===== src/rtl/megamapper_pkg.sv =====
// Shared definitions for the trap sequencer: FSM state encoding and the
// cause code reserved for the intercepted system IRQ.
package megamapper_pkg;

  typedef enum logic {
    ST_RUN  = 1'b0,
    ST_TRAP = 1'b1
  } trap_state_e;

  // The IRQ cause takes the first code above the last source index.
  function automatic int irq_cause_code(input int nsrc);
    return nsrc;
  endfunction

endpackage


===== src/rtl/trap_prio_enc.sv =====
// Cause selector: lowest requesting source index, or the IRQ code when no
// source is requesting.
module trap_prio_enc
  import megamapper_pkg::*;
#(
  parameter int NSRC = 4,
  parameter int CW   = $clog2(NSRC + 1)
) (
  input  logic [NSRC-1:0] i_req,
  output logic [CW-1:0]   o_code,
  output logic            o_hit
);

  // Scan downward so the lowest requesting index is the last one written.
  always_comb begin
    o_code = CW'(irq_cause_code(NSRC));
    o_hit  = 1'b0;
    for (int i = NSRC - 1; i >= 0; i--) begin
      o_code = i_req[i] ? CW'(i) : o_code;
      o_hit  = o_hit | i_req[i];
    end
  end

endmodule


===== src/rtl/trap_sequencer.sv =====
// Trap sequencer: collects per-source violations and an intercepted IRQ,
// raises NMI, and steps a RUN/TRAP machine on qualified M1 fetch edges.
module trap_sequencer
  import megamapper_pkg::*;
#(
  parameter  int NSRC        = 4,
  parameter  int NMI_TIMEOUT = 255,
  localparam int CW          = $clog2(NSRC + 1)
) (
  input  logic            clk,
  input  logic            rst,
  input  logic            m1_n,
  input  logic            rd_n,
  input  logic            irq_sys_n,
  input  logic [NSRC-1:0] src_evt,
  input  logic [NSRC-1:0] src_mask,
  input  logic            irq_intercept,
  input  logic            new_isr,
  input  logic            last_isr_untrap,
  input  logic            virtual_enabled,
  input  logic            clr_status,
  output logic            nmi_n,
  output logic            trap_state,
  output logic            capture_latch,
  output logic            irq_sync,
  output logic [NSRC-1:0] pending,
  output logic [CW-1:0]   cause,
  output logic            cause_valid,
  output logic            drop_flag,
  output logic            nmi_timeout
);

  localparam int            TW      = $clog2(NMI_TIMEOUT + 1);
  localparam logic [TW-1:0] T_LIMIT = TW'(NMI_TIMEOUT);
  localparam logic [TW-1:0] T_PRE   = TW'(NMI_TIMEOUT - 1);

  trap_state_e     r_state;
  logic            r_m1_prev;
  logic [NSRC-1:0] r_src_prev;
  logic            r_capture;
  logic            r_irq_sync;
  logic [NSRC-1:0] r_pending;
  logic [CW-1:0]   r_cause;
  logic            r_cause_valid;
  logic            r_drop;
  logic            r_nmi_timeout;
  logic [TW-1:0]   r_cnt;

  logic            w_m1_fall;
  logic            w_m1_rise;
  logic            w_qfall;
  logic [NSRC-1:0] w_src_rise;
  logic [NSRC-1:0] w_enabled;
  logic            w_trap_pending;
  logic            w_run;
  logic            w_enter_cap;
  logic            w_enter_plain;
  logic            w_exit;
  logic [CW-1:0]   w_code;
  logic            w_hit;
  logic [NSRC-1:0] w_clr_mask;
  logic [NSRC-1:0] w_accept;
  logic            w_drop;
  logic            w_nmi_low;

  assign w_m1_fall      = r_m1_prev & ~m1_n;
  assign w_m1_rise      = ~r_m1_prev & m1_n;
  assign w_qfall        = w_m1_fall & rd_n;
  assign w_src_rise     = src_evt & ~r_src_prev;
  assign w_enabled      = r_pending & src_mask;
  assign w_trap_pending = (|w_enabled) | (~r_irq_sync & irq_intercept);
  assign w_run          = (r_state == ST_RUN);

  // Capture wins over a plain (non-virtual) entry on the same fetch.
  assign w_enter_cap    = w_run & w_qfall & w_trap_pending & new_isr;
  assign w_enter_plain  = w_run & w_qfall & ~(w_trap_pending & new_isr) & ~virtual_enabled;
  assign w_exit         = ~w_run & w_qfall & last_isr_untrap & virtual_enabled;

  assign w_clr_mask = (w_enter_cap & w_hit) ? (NSRC'(1'b1) << w_code) : {NSRC{1'b0}};
  assign w_accept   = w_run ? w_src_rise : {NSRC{1'b0}};
  assign w_drop     = ~w_run & (|w_src_rise);

  assign nmi_n     = ~(~rst & w_run & w_trap_pending & m1_n);
  assign w_nmi_low = ~nmi_n;

  trap_prio_enc #(
    .NSRC (NSRC),
    .CW   (CW)
  ) u_prio (
    .i_req  (w_enabled),
    .o_code (w_code),
    .o_hit  (w_hit)
  );

  // Sequencer state, pending set, status flags and NMI watchdog.
  always_ff @(posedge clk) begin
    if (rst) begin
      r_state       <= ST_TRAP;
      r_m1_prev     <= 1'b1;
      r_src_prev    <= {NSRC{1'b0}};
      r_capture     <= 1'b0;
      r_irq_sync    <= 1'b1;
      r_pending     <= {NSRC{1'b0}};
      r_cause       <= {CW{1'b0}};
      r_cause_valid <= 1'b0;
      r_drop        <= 1'b0;
      r_nmi_timeout <= 1'b0;
      r_cnt         <= {TW{1'b0}};
    end else begin
      r_m1_prev  <= m1_n;
      r_src_prev <= src_evt;
      if (w_m1_rise) r_irq_sync <= irq_sys_n;
      r_pending <= (r_pending & ~w_clr_mask) | w_accept;

      case (r_state)
        ST_RUN:  if (w_enter_cap || w_enter_plain) r_state <= ST_TRAP;
        ST_TRAP: if (w_exit) r_state <= ST_RUN;
        default: r_state <= ST_TRAP;
      endcase

      if (w_enter_cap)  r_capture <= 1'b1;
      else if (w_qfall) r_capture <= 1'b0;

      if (w_enter_cap) r_cause <= w_code;

      if (w_enter_cap)     r_cause_valid <= 1'b1;
      else if (clr_status) r_cause_valid <= 1'b0;

      if (w_drop)          r_drop <= 1'b1;
      else if (clr_status) r_drop <= 1'b0;

      if (!w_nmi_low)            r_cnt <= {TW{1'b0}};
      else if (r_cnt != T_LIMIT) r_cnt <= r_cnt + TW'(1'b1);

      if (w_nmi_low && (r_cnt >= T_PRE)) r_nmi_timeout <= 1'b1;
      else if (clr_status)               r_nmi_timeout <= 1'b0;
    end
  end

  assign trap_state    = (r_state == ST_TRAP);
  assign capture_latch = r_capture;
  assign irq_sync      = r_irq_sync;
  assign pending       = r_pending;
  assign cause         = r_cause;
  assign cause_valid   = r_cause_valid;
  assign drop_flag     = r_drop;
  assign nmi_timeout   = r_nmi_timeout;

endmodule


===== config.mk =====
export PLATFORM = ihp-sg13g2
export DESIGN_NAME = trap_sequencer
export DESIGN_NICKNAME = d
export VERILOG_FILES = /design/src/rtl/megamapper_pkg.sv /design/src/rtl/trap_prio_enc.sv /design/src/rtl/trap_sequencer.sv
export SDC_FILE = /design/constraint.sdc
export NUM_CORES = 1
export LEC_CHECK = 0
export BUFFER_PORTS_ARGS = -buffer_cell sg13g2_buf_2
export CELL_PAD_IN_SITES_DETAIL_PLACEMENT = 1
export CELL_PAD_IN_SITES_GLOBAL_PLACEMENT = 2
export CORE_UTILIZATION = 35
export DETAILED_ROUTE_END_ITERATION = 6
export GPL_ROUTABILITY_DRIVEN = 0
export PLACE_DENSITY = 0.79
export SYNTH_ARGS = -nofsm -noshare
export SYNTH_HDL_FRONTEND = slang
export SYNTH_SLANG_ARGS = --single-unit
export TNS_END_PERCENT = 100

===== constraint.sdc =====
create_clock -name clk -period 1.05 [get_ports clk]
set_clock_uncertainty 0.1 [all_clocks]
set_input_delay 0.105 -clock clk [delete_from_list [all_inputs] [get_ports clk]]
set_output_delay 0.105 -clock clk [all_outputs]
set_load 0.05 [all_outputs]

==> impl_metrics.py, run 1 <==
metrics = {
    "outcome": {
        "outcome": "complete, but fails checks",
        "violations": "negative setup slack",
    },
    "route": {
        "via_per_inst": 5.059,
        "firstDrtPassIters": 4,
        "drcViolationCount": 0,
        "wl_mm": 5.243,
        "routedWlPerCell_um": 21.94,
        "first_iter_violations": 55,
        "ant_nets": 0,
        "num_vias": 1209,
    },
    "setup_path": {
        "worstPathMaxFanout": 4,
        "setup.worst_path.start_class": "flip-flop",
        "crit_arrival_ps": 900,
        "path_class": "reg -> out",
        "critPathMostFrequentCell": "nand3_1",
        "crit_path_end_kind": "primary output",
        "crit_slowest_cell": "dfrbpq_2",
        "cpPeakStageDelay_ps": 190,
        "worstPathCellList": "a22oi_1, nand3_1, nand3_1, buf_8, buf_16",
        "cp.required_ps": 840,
    },
    "floorplanning": {
        "die_y_um": 115.7,
        "start_util_pct": 37.57,
        "row_count": 20,
        "ios": 32,
        "die_area_mm2": 0.01338,
        "core_area_mm2": 0.006060,
        "dieWidth_um": 115.7,
        "tap_cells": 0,
    },
    "timing": {
        "tightestPinTransition_ps": 168.9,
        "fmax_mhz": 903.3,
        "drv_fanout": 0,
        "period_minus_slack_ps": 1107,
        "setup_viol": 6,
        "grt_setup_unrepaired": "yes",
        "max_slew_margin_pct": 93.26,
        "slew_violations": 0,
        "worst_slack_ps": -57.08,
        "fin_crit_sh_pct": 105.4,
        "finalHoldViolations": 0,
    },
    "min_path": {
        "hold_path.class": "in -> reg",
    },
    "synthesis": {
        "synthMuxAreaShare_pct": 2.391,
        "syn-mean-instance-area_um2": 16.99,
        "ys_top_cells_by_count": "dfrbpq_1 (26), nor2b_1 (11), a21oi_1 (10)",
        "yosysSeqAreaShare_pct": 55.94,
        "synthXorXnorAreaFrac_pct": 0.6375,
        "synth_top_area_share_pct": 55.94,
        "synth_comb_area_leader": "simple AND/OR/NAND/NOR gates",
        "ys_top_cells_by_area": "dfrbpq_1 (56%), nor2b_1 (4.4%), a21oi_1 (4.0%)",
        "synth_top_area_cell": "dfrbpq_1",
        "syn_area_mm2": 0.002277,
        "syn_inst": 134,
        "synth_top_flop_cell": "dfrbpq_1",
        "synth_cell_types": 27,
        "synth.most_common_cell": "dfrbpq_1",
        "ys_ff_latch": 26,
        "synth-compound-area-share_pct": 9.239,
        "yosys.area_share.simple_pct": 27.89,
        "yosysWarningCount": 1,
    },
    "layout": {
        "area_growth_pct": 47.41,
        "postLayoutCoreUtil_pct": 55.39,
        "nets": 256,
        "layout-drive-gt1-share_pct": 26.36,
        "fillers": 435,
        "multi_input_area_um2": 978.0,
        "regArea_mm2": 0.001283,
        "diodes": 0,
        "final_area_mm2": 0.003357,
    },
    "global_route": {
        "grt_pass1_vias": 1280,
        "grt_pass1_wl_mm": 7.912,
        "grt_antenna_before_repair": 0,
        "grt.overflow.total": 0,
        "grt_max_degree": 9,
        "grtUsageTotal_pct": 5.345,
    },
    "pwr": {
        "leakagePower_nw": 161.6,
        "pwr_density_cell_mw_per_mm2": 569.1,
        "peakVddDrop_v": 0.006681,
    },
    "cts": {
        "htreeDepth": 2,
        "clkLatencyLatePin_ps": 200,
        "root_buffer": "buf_4",
        "cts_buffers": 5,
        "cts_tree": "built",
        "clkSinkCount": 26,
        "clkTransAtPathRegs_ps": 50,
        "clockBufferDepth": 2,
    },
    "flow_run": {
        "maxCapViolations": 0,
    },
    "place": {
        "place_hpwl_mm": 3.878,
        "port-buffer-count": 31,
        "dpl-instance-area_mm2": 0.002921,
        "pre_cts_slack_ps": -39.61,
    },
}
## kinds of logic after synthesis
family,count (synthesis)
AOI/OAI and AO/OA,21
muxes,3
and+or+nand+nor,69
other,1
xor gates and xnor gates,1
buffers and inverters,13
DFF,26
## path summary, 6_finish.rpt
check,to,slack (ps),cells after the start,from
max reg2reg,r_cnt[4],-50,7,irq_sync
min reg2reg,cause[2],200,2,cause[2]
min,trap_state,40,4,last_isr_untrap
max,nmi_n,-60,5,pending[1]
## layout by cell type (no fill, tap or decap), types with 7 or more instances in the layout
cell type  count
dfrbpq_1      21
buf_2         33
nand2_1        8
buf_1         34
a21oi_1        7
nor2_1         7
inv_1         11
tiehi         26
nor2b_1       10
nand3_1        7
nand2b_1       7
## routing by layer
layer / GRT usage [%] / vias to the layer above / routed length (µm)
Metal1: - / 662 / -
Metal2: 14.22 / 518 / 3018
Metal3: 7.933 / 29 / 2113
Metal4: 0.07003 / 0 / 111
Metal5: 0 / - / 0
## cell type report
| class | instances | share of cell area, % |
|---|---|---|
| sequential | 26 | 38.22 |
| multi-input combinational | 94 | 29.14 |
| timing repair buffer | 76 | 22.86 |
| tie | 26 | 5.622 |
| clock buffer | 6 | 2.378 |
| inverter | 9 | 1.459 |
| clock inverter | 2 | 0.3243 |
## flip-flops by register name, indices dropped and copies added (netlist names)
signal	flops
pending	4
r_cnt	8
cause_valid	1
drop_flag	1
nmi_timeout	1
capture_latch	1
r_src_prev	4
r_m1_prev	1
irq_sync	1
trap_state	1
cause	3
## power by group
| group | switching (mW) | total, mW | internal [mW] |
|---|---|---|---|
| Sequential | 0.00508 | 1.35 | 1.34 |
| Clock | 0.224 | 0.417 | 0.193 |
| Combinational | 0.0783 | 0.144 | 0.0652 |
## what timing repair did
item / 4_1_cts / 5_1_grt
setup endpoints to repair: 7 / 20
endpoints found under the hold margin: 4 / 0
pin swaps: 8 / 10
setup buffers: 17 / 8
resized for setup: 7 / 15
hold buffers: 4 / 0
## worst max-delay path, delay by kind of cell, from the launching register on
family	cells	cell delay (ps)
AOI/OAI and AO/OA	1	110
DFF	1	190
buffers and inverters	2	170
and+or+nand+nor	2	230
## through the flow
| stage | hold slack, ps | cells | power [mW] | TNS (ps) |
|---|---|---|---|---|
| after floorplan | 95.13 | 159 | 1.434 | 0 |
| after global placement | 167.3 | 209 | 1.484 | -47.67 |
| after detailed placement | 169.2 | 209 | 1.486 | -68.92 |
| after CTS | 38.22 | 238 | 1.916 | -152.6 |
| after global routing | 49.54 | 239 | 1.979 | -1078 |
| final | 40.59 | 239 | 1.910 | -195.2 |
No activity file was read; power rests on OpenSTA's default activity.
==> inputs of run 2 (changes only) <==
CTS_BUF_LIST = sg13g2_buf_16   (was not set)
RECOVER_POWER = 100   (was not set)
==> impl_metrics.py, run 2 (synthesized netlist as in run 1, its figures left out) <==
metrics = {
    "cts": {
        "clkSinkCount": 26,
        "root_buffer": "buf_16",
        "postCtsHoldBufs": 0,
        "cts_tree": "built",
        "htreeDepth": 2,
        "clockBufferDepth": 2,
        "clkTransAtPathRegs_ps": 20,
        "cts_buffers": 5,
        "clkLatencyLatePin_ps": 140,
    },
    "global_route": {
        "grt_antenna_before_repair": 0,
        "grtUsageTotal_pct": 5.075,
        "grt_pass1_vias": 1209,
        "grt_pass1_wl_mm": 7.416,
        "grt.overflow.total": 0,
        "grt_max_degree": 9,
    },
    "floorplanning": {
        "die_area_mm2": 0.01338,
        "start_util_pct": 37.57,
        "core_area_mm2": 0.006060,
        "tap_cells": 0,
        "dieWidth_um": 115.7,
        "die_y_um": 115.7,
        "row_count": 20,
        "ios": 32,
    },
    "route": {
        "routedWlPerCell_um": 22.46,
        "wl_mm": 5.122,
        "metal3_length_mm": 2.097,
        "wl_metal4_um": 13,
        "first_iter_violations": 49,
        "ant_nets": 0,
        "num_vias": 1160,
        "firstDrtPassIters": 4,
        "drcViolationCount": 0,
        "via_per_inst": 5.088,
        "wl_metal2_mm": 3.006,
    },
    "timing": {
        "fmax_mhz": 945.4,
        "fin_crit_sh_pct": 100.7,
        "period_minus_slack_ps": 1058,
        "slew_violations": 0,
        "finalHoldViolations": 0,
        "holdWs_ps": 29.02,
        "worst_slack_ps": -7.763,
        "max_slew_margin_pct": 91.28,
        "tightestPinTransition_ps": 218.7,
        "drv_fanout": 0,
        "setup_viol": 1,
        "tns_ps": -7.763,
        "grt_setup_unrepaired": "yes",
    },
    "setup_path": {
        "crit_arrival_ps": 980,
        "crit_slowest_cell": "dfrbpq_2",
        "setup.worst_path.start_class": "flip-flop",
        "worstPathMaxFanout": 2,
        "worstPathCellList": "nand4_1, buf_2, o21ai_1, xor2_1, nor2_1",
        "crit_path_end_kind": "flip-flop",
        "cp.required_ps": 970,
        "cpPeakStageDelay_ps": 190,
        "path_class": "reg -> reg",
    },
    "layout": {
        "area_growth_pct": 46.14,
        "multi_input_area_um2": 954.4,
        "layout-drive-gt1-share_pct": 24.56,
        "layout.cells.non_filler": 228,
        "nets": 245,
        "regArea_mm2": 0.001286,
        "top_register": "r_cnt",
        "final_area_mm2": 0.003328,
        "final_common_cell": "buf_2",
        "diodes": 0,
        "fillers": 430,
        "layout_common_cells": "buf_2 (31), buf_1 (30), tiehi (26), dfrbpq_1 (19), inv_1 (12)",
        "largest_reg_flops": 8,
    },
    "place": {
        "port-buffer-count": 31,
        "dpl-instance-area_mm2": 0.002921,
        "dpl.cell_count": 209,
        "pre_cts_slack_ps": -39.61,
        "place_hpwl_mm": 3.878,
    },
    "pwr": {
        "power_frac_seq_pct": 54.6,
        "pwr-share-clk_pct": 40.4,
        "pwr-share-comb_pct": 5.0,
        "leakagePower_nw": 167.5,
        "peakVddDrop_v": 0.005022,
        "power_switching_uw": 382.1,
        "p_int_mw": 2.107,
        "pwr_density_cell_mw_per_mm2": 748.1,
        "switching_share_pct": 15.35,
    },
    "min_path": {
        "hold_path.class": "in -> reg",
    },
    "outcome": {
        "violations": "negative setup slack",
        "outcome": "complete, but fails checks",
    },
    "flow_run": {
        "maxCapViolations": 0,
    },
}
run 2: what timing repair did:
action | CTS | global route
hold endpoints to repair | 0 | 0
setup buffers | 6 | 6
endpoints found under the setup margin | 6 | 17
gates resized for setup | 2 | 11
pin swaps | 3 | 6
run 2: critical path: cells and delay by family, from the launching register on:
kind | cells | cell delay (ps)
AO/OA/AOI/OAI | 1 | 150
XOR/XNOR | 1 | 150
buffers and inverters | 1 | 130
flip-flops | 1 | 190
AND/OR/NAND/NOR | 2 | 220
run 2: area by class of cell:
type                    count  share of cell area, %
repair buffers             65                  18.21
inverters                   9                  1.472
multi-input cells          94                  28.68
clock inverters             3                 0.4907
flip-flops and latches     26                  38.66
tie cells                  26                  5.671
clock buffers               5                  6.816
run 2: worst paths after layout:
| kind | start | to | slack, ps | depth (start not counted) |
|---|---|---|---|---|
| max | r_cnt[6] | r_cnt[1] | -8 | 5 |
| min | src_evt[0] | r_src_prev[0] | 30 | 2 |
| max reg2reg | r_cnt[6] | r_cnt[1] | -8 | 5 |
| min reg2reg | cause[2] | cause[2] | 200 | 2 |
run 2: stage by stage:
| stage | total power [mW] | utilization (%) |
|---|---|---|
| 2_1_floorplan | 1.434 | - |
| 3_3_place_gp | 1.484 | 48.20 |
| 3_5_place_dp | 1.486 | 48.20 |
| 4_1_cts | 2.500 | 53.26 |
| 5_1_grt | 2.554 | 54.91 |
| 6_report | 2.489 | 54.91 |
run 2: metal layers:
metal	up-vias	track usage, %	share of wire (%)
Metal3	8	7.959	41
Metal5	-	0	0.098
Metal2	505	12.99	59
Metal1	645	-	-
Metal4	2	0	0.25
run 2: power by group through the flow:
stage	clock (mW)	sequential, mW	combinational (mW)
after global routing	1.06	1.36	0.139
final	1.01	1.36	0.125
after global placement	0	1.37	0.115
after CTS	1.02	1.36	0.122
after floorplan	0	1.39	0.0479
after detailed placement	0	1.37	0.117
==> inputs of run 3 (changes only) <==
CORE_UTILIZATION = 31   (was 35)
PLACE_DENSITY = 0.74   (was 0.79)
clock period = 0.9 ns   (was 1.05 ns; I/O delays follow)
==> impl_metrics.py, run 3 (synthesized netlist as in run 1, its figures left out) <==
metrics = {
    "route": {
        "via_per_inst": 5.098,
        "ant_nets": 0,
        "routedWlPerCell_um": 21.31,
        "first_iter_violations": 15,
        "wl_mm": 5.200,
        "num_vias": 1244,
        "firstDrtPassIters": 4,
        "drcViolationCount": 0,
    },
    "global_route": {
        "grt_pass1_wl_mm": 8.028,
        "grt_max_degree": 9,
        "grtUsageTotal_pct": 4.994,
        "grt.overflow.total": 0,
        "grt_pass1_vias": 1398,
        "grt_antenna_before_repair": 0,
    },
    "timing": {
        "period_minus_slack_ps": 1026,
        "finalHoldViolations": 0,
        "slew_violations": 0,
        "max_slew_margin_pct": 90.82,
        "setup_viol": 20,
        "drv_fanout": 0,
        "grt_setup_unrepaired": "yes",
        "tightestPinTransition_ps": 230.2,
        "fmax_mhz": 974.3,
        "fin_crit_sh_pct": 114.0,
        "worst_slack_ps": -126.3,
    },
    "setup_path": {
        "worstPathCellList": "buf_8, and2_1, or4_1, o21ai_1, a21oi_1",
        "path_buf_inv": 1,
        "path_delay_family": "simple AND/OR/NAND/NOR gates",
        "reg2regPathDepth": 5,
        "rr_endpoint": "pending[2]",
        "crit_path_end_kind": "flip-flop",
        "crit_arrival_ps": 940,
        "path_class": "reg -> reg",
        "cp.required_ps": 810,
        "cpPeakStageDelay_ps": 260,
        "r2r_start": "pending[1]",
        "crit_slowest_cell": "or4_1",
        "r2r_slack_ps": -130,
        "setup.worst_path.start_class": "flip-flop",
        "worstPathMaxFanout": 3,
    },
    "floorplanning": {
        "dieWidth_um": 120.7,
        "ios": 32,
        "tap_cells": 0,
        "row_count": 22,
        "start_util_pct": 32.05,
        "die_y_um": 120.7,
        "die_area_mm2": 0.01457,
        "core_area_mm2": 0.007105,
    },
    "layout": {
        "final_common_cell": "buf_1",
        "layout-drive-gt1-share_pct": 22.54,
        "nets": 262,
        "area_growth_pct": 51.47,
        "layout_common_cells": "buf_1 (50), buf_2 (27), tiehi (26), dfrbpq_1 (21), inv_1 (11)",
        "top_register": "r_cnt",
        "largest_reg_flops": 8,
        "postLayoutCoreUtil_pct": 48.54,
        "fillers": 514,
        "diodes": 0,
        "layout.cells.non_filler": 244,
    },
    "min_path": {
        "holdPathEnd": "r_src_prev[0]",
        "hold_path.class": "in -> reg",
        "holdPathStages": 2,
        "hp-start": "src_evt[0]",
    },
    "cts": {
        "cts_tree": "built",
        "cts_buffers": 5,
        "clkLatencyLatePin_ps": 130,
        "root_buffer": "buf_16",
        "clkSinkCount": 26,
        "clkTransAtPathRegs_ps": 20,
        "clockBufferDepth": 2,
        "htreeDepth": 2,
    },
    "place": {
        "dpl.cell_count": 227,
        "place_hpwl_mm": 4.162,
        "port-buffer-count": 31,
    },
    "outcome": {
        "violations": "negative setup slack",
        "outcome": "complete, but fails checks",
    },
    "pwr": {
        "pwr_density_cell_mw_per_mm2": 839.8,
        "leakagePower_nw": 222.8,
        "peakVddDrop_v": 0.007358,
    },
    "flow_run": {
        "maxCapViolations": 0,
    },
}
run 3: metal layers:
layer	global-route usage, %	wire length [µm]
Metal4	0.1308	18
Metal5	0	0
Metal2	11.45	2770
Metal3	8.692	2412
run 3: worst max-delay path by stage:
stage | end | startpoint | depth (start not counted) | slack, ps
final | pending[2] | pending[1] | 5 | -130
after floorplan | r_cnt[5] | pending[2] | 5 | -130
after global placement | pending[2] | m1_n | 5 | -140
after detailed placement | pending[2] | m1_n | 5 | -130
after CTS | nmi_n | pending[0] | 4 | -120
after global routing | cause[2] | r_m1_prev | 6 | -220
run 3: where the power goes:
group | internal (mW) | total, mW | switching, mW
registers | 1.58 | 1.59 | 0.00604
clock network | 0.816 | 1.15 | 0.338
logic | 0.0665 | 0.157 | 0.0906
total | 2.46 | 2.90 | 0.435
run 3: stage by stage:
step,power [mW],area (µm²),hold slack (ps),worst slack (ps),TNS [ps]
finish,2.897,3449,15.93,-126.3,-1875
global route,2.987,3449,11.32,-215.2,-3502
CTS,2.920,3406,12.26,-119.3,-1562
detailed placement,1.747,3088,158.4,-133.8,-1644
global placement,1.743,3088,151.9,-135.2,-1500
floorplan,1.673,2513,80.13,-129.6,-1342
run 3: cell type report:
cell class,count,area [µm²],area share [%]
sequential,26,1283,37.19
clock inverter,2,10.89,0.3156
timing repair buffer,82,716.7,20.78
clock buffer,5,226.8,6.575
inverter,9,48.99,1.420
tie,26,188.7,5.471
multi-input combinational,94,974.3,28.25
run 3: timing repair:
item	4_1_cts	5_1_grt
cloned	0	0
gates resized for setup	8	9
hold buffers	0	0
setup endpoints to repair	20	20
pin swaps	11	5
setup buffers	8	3
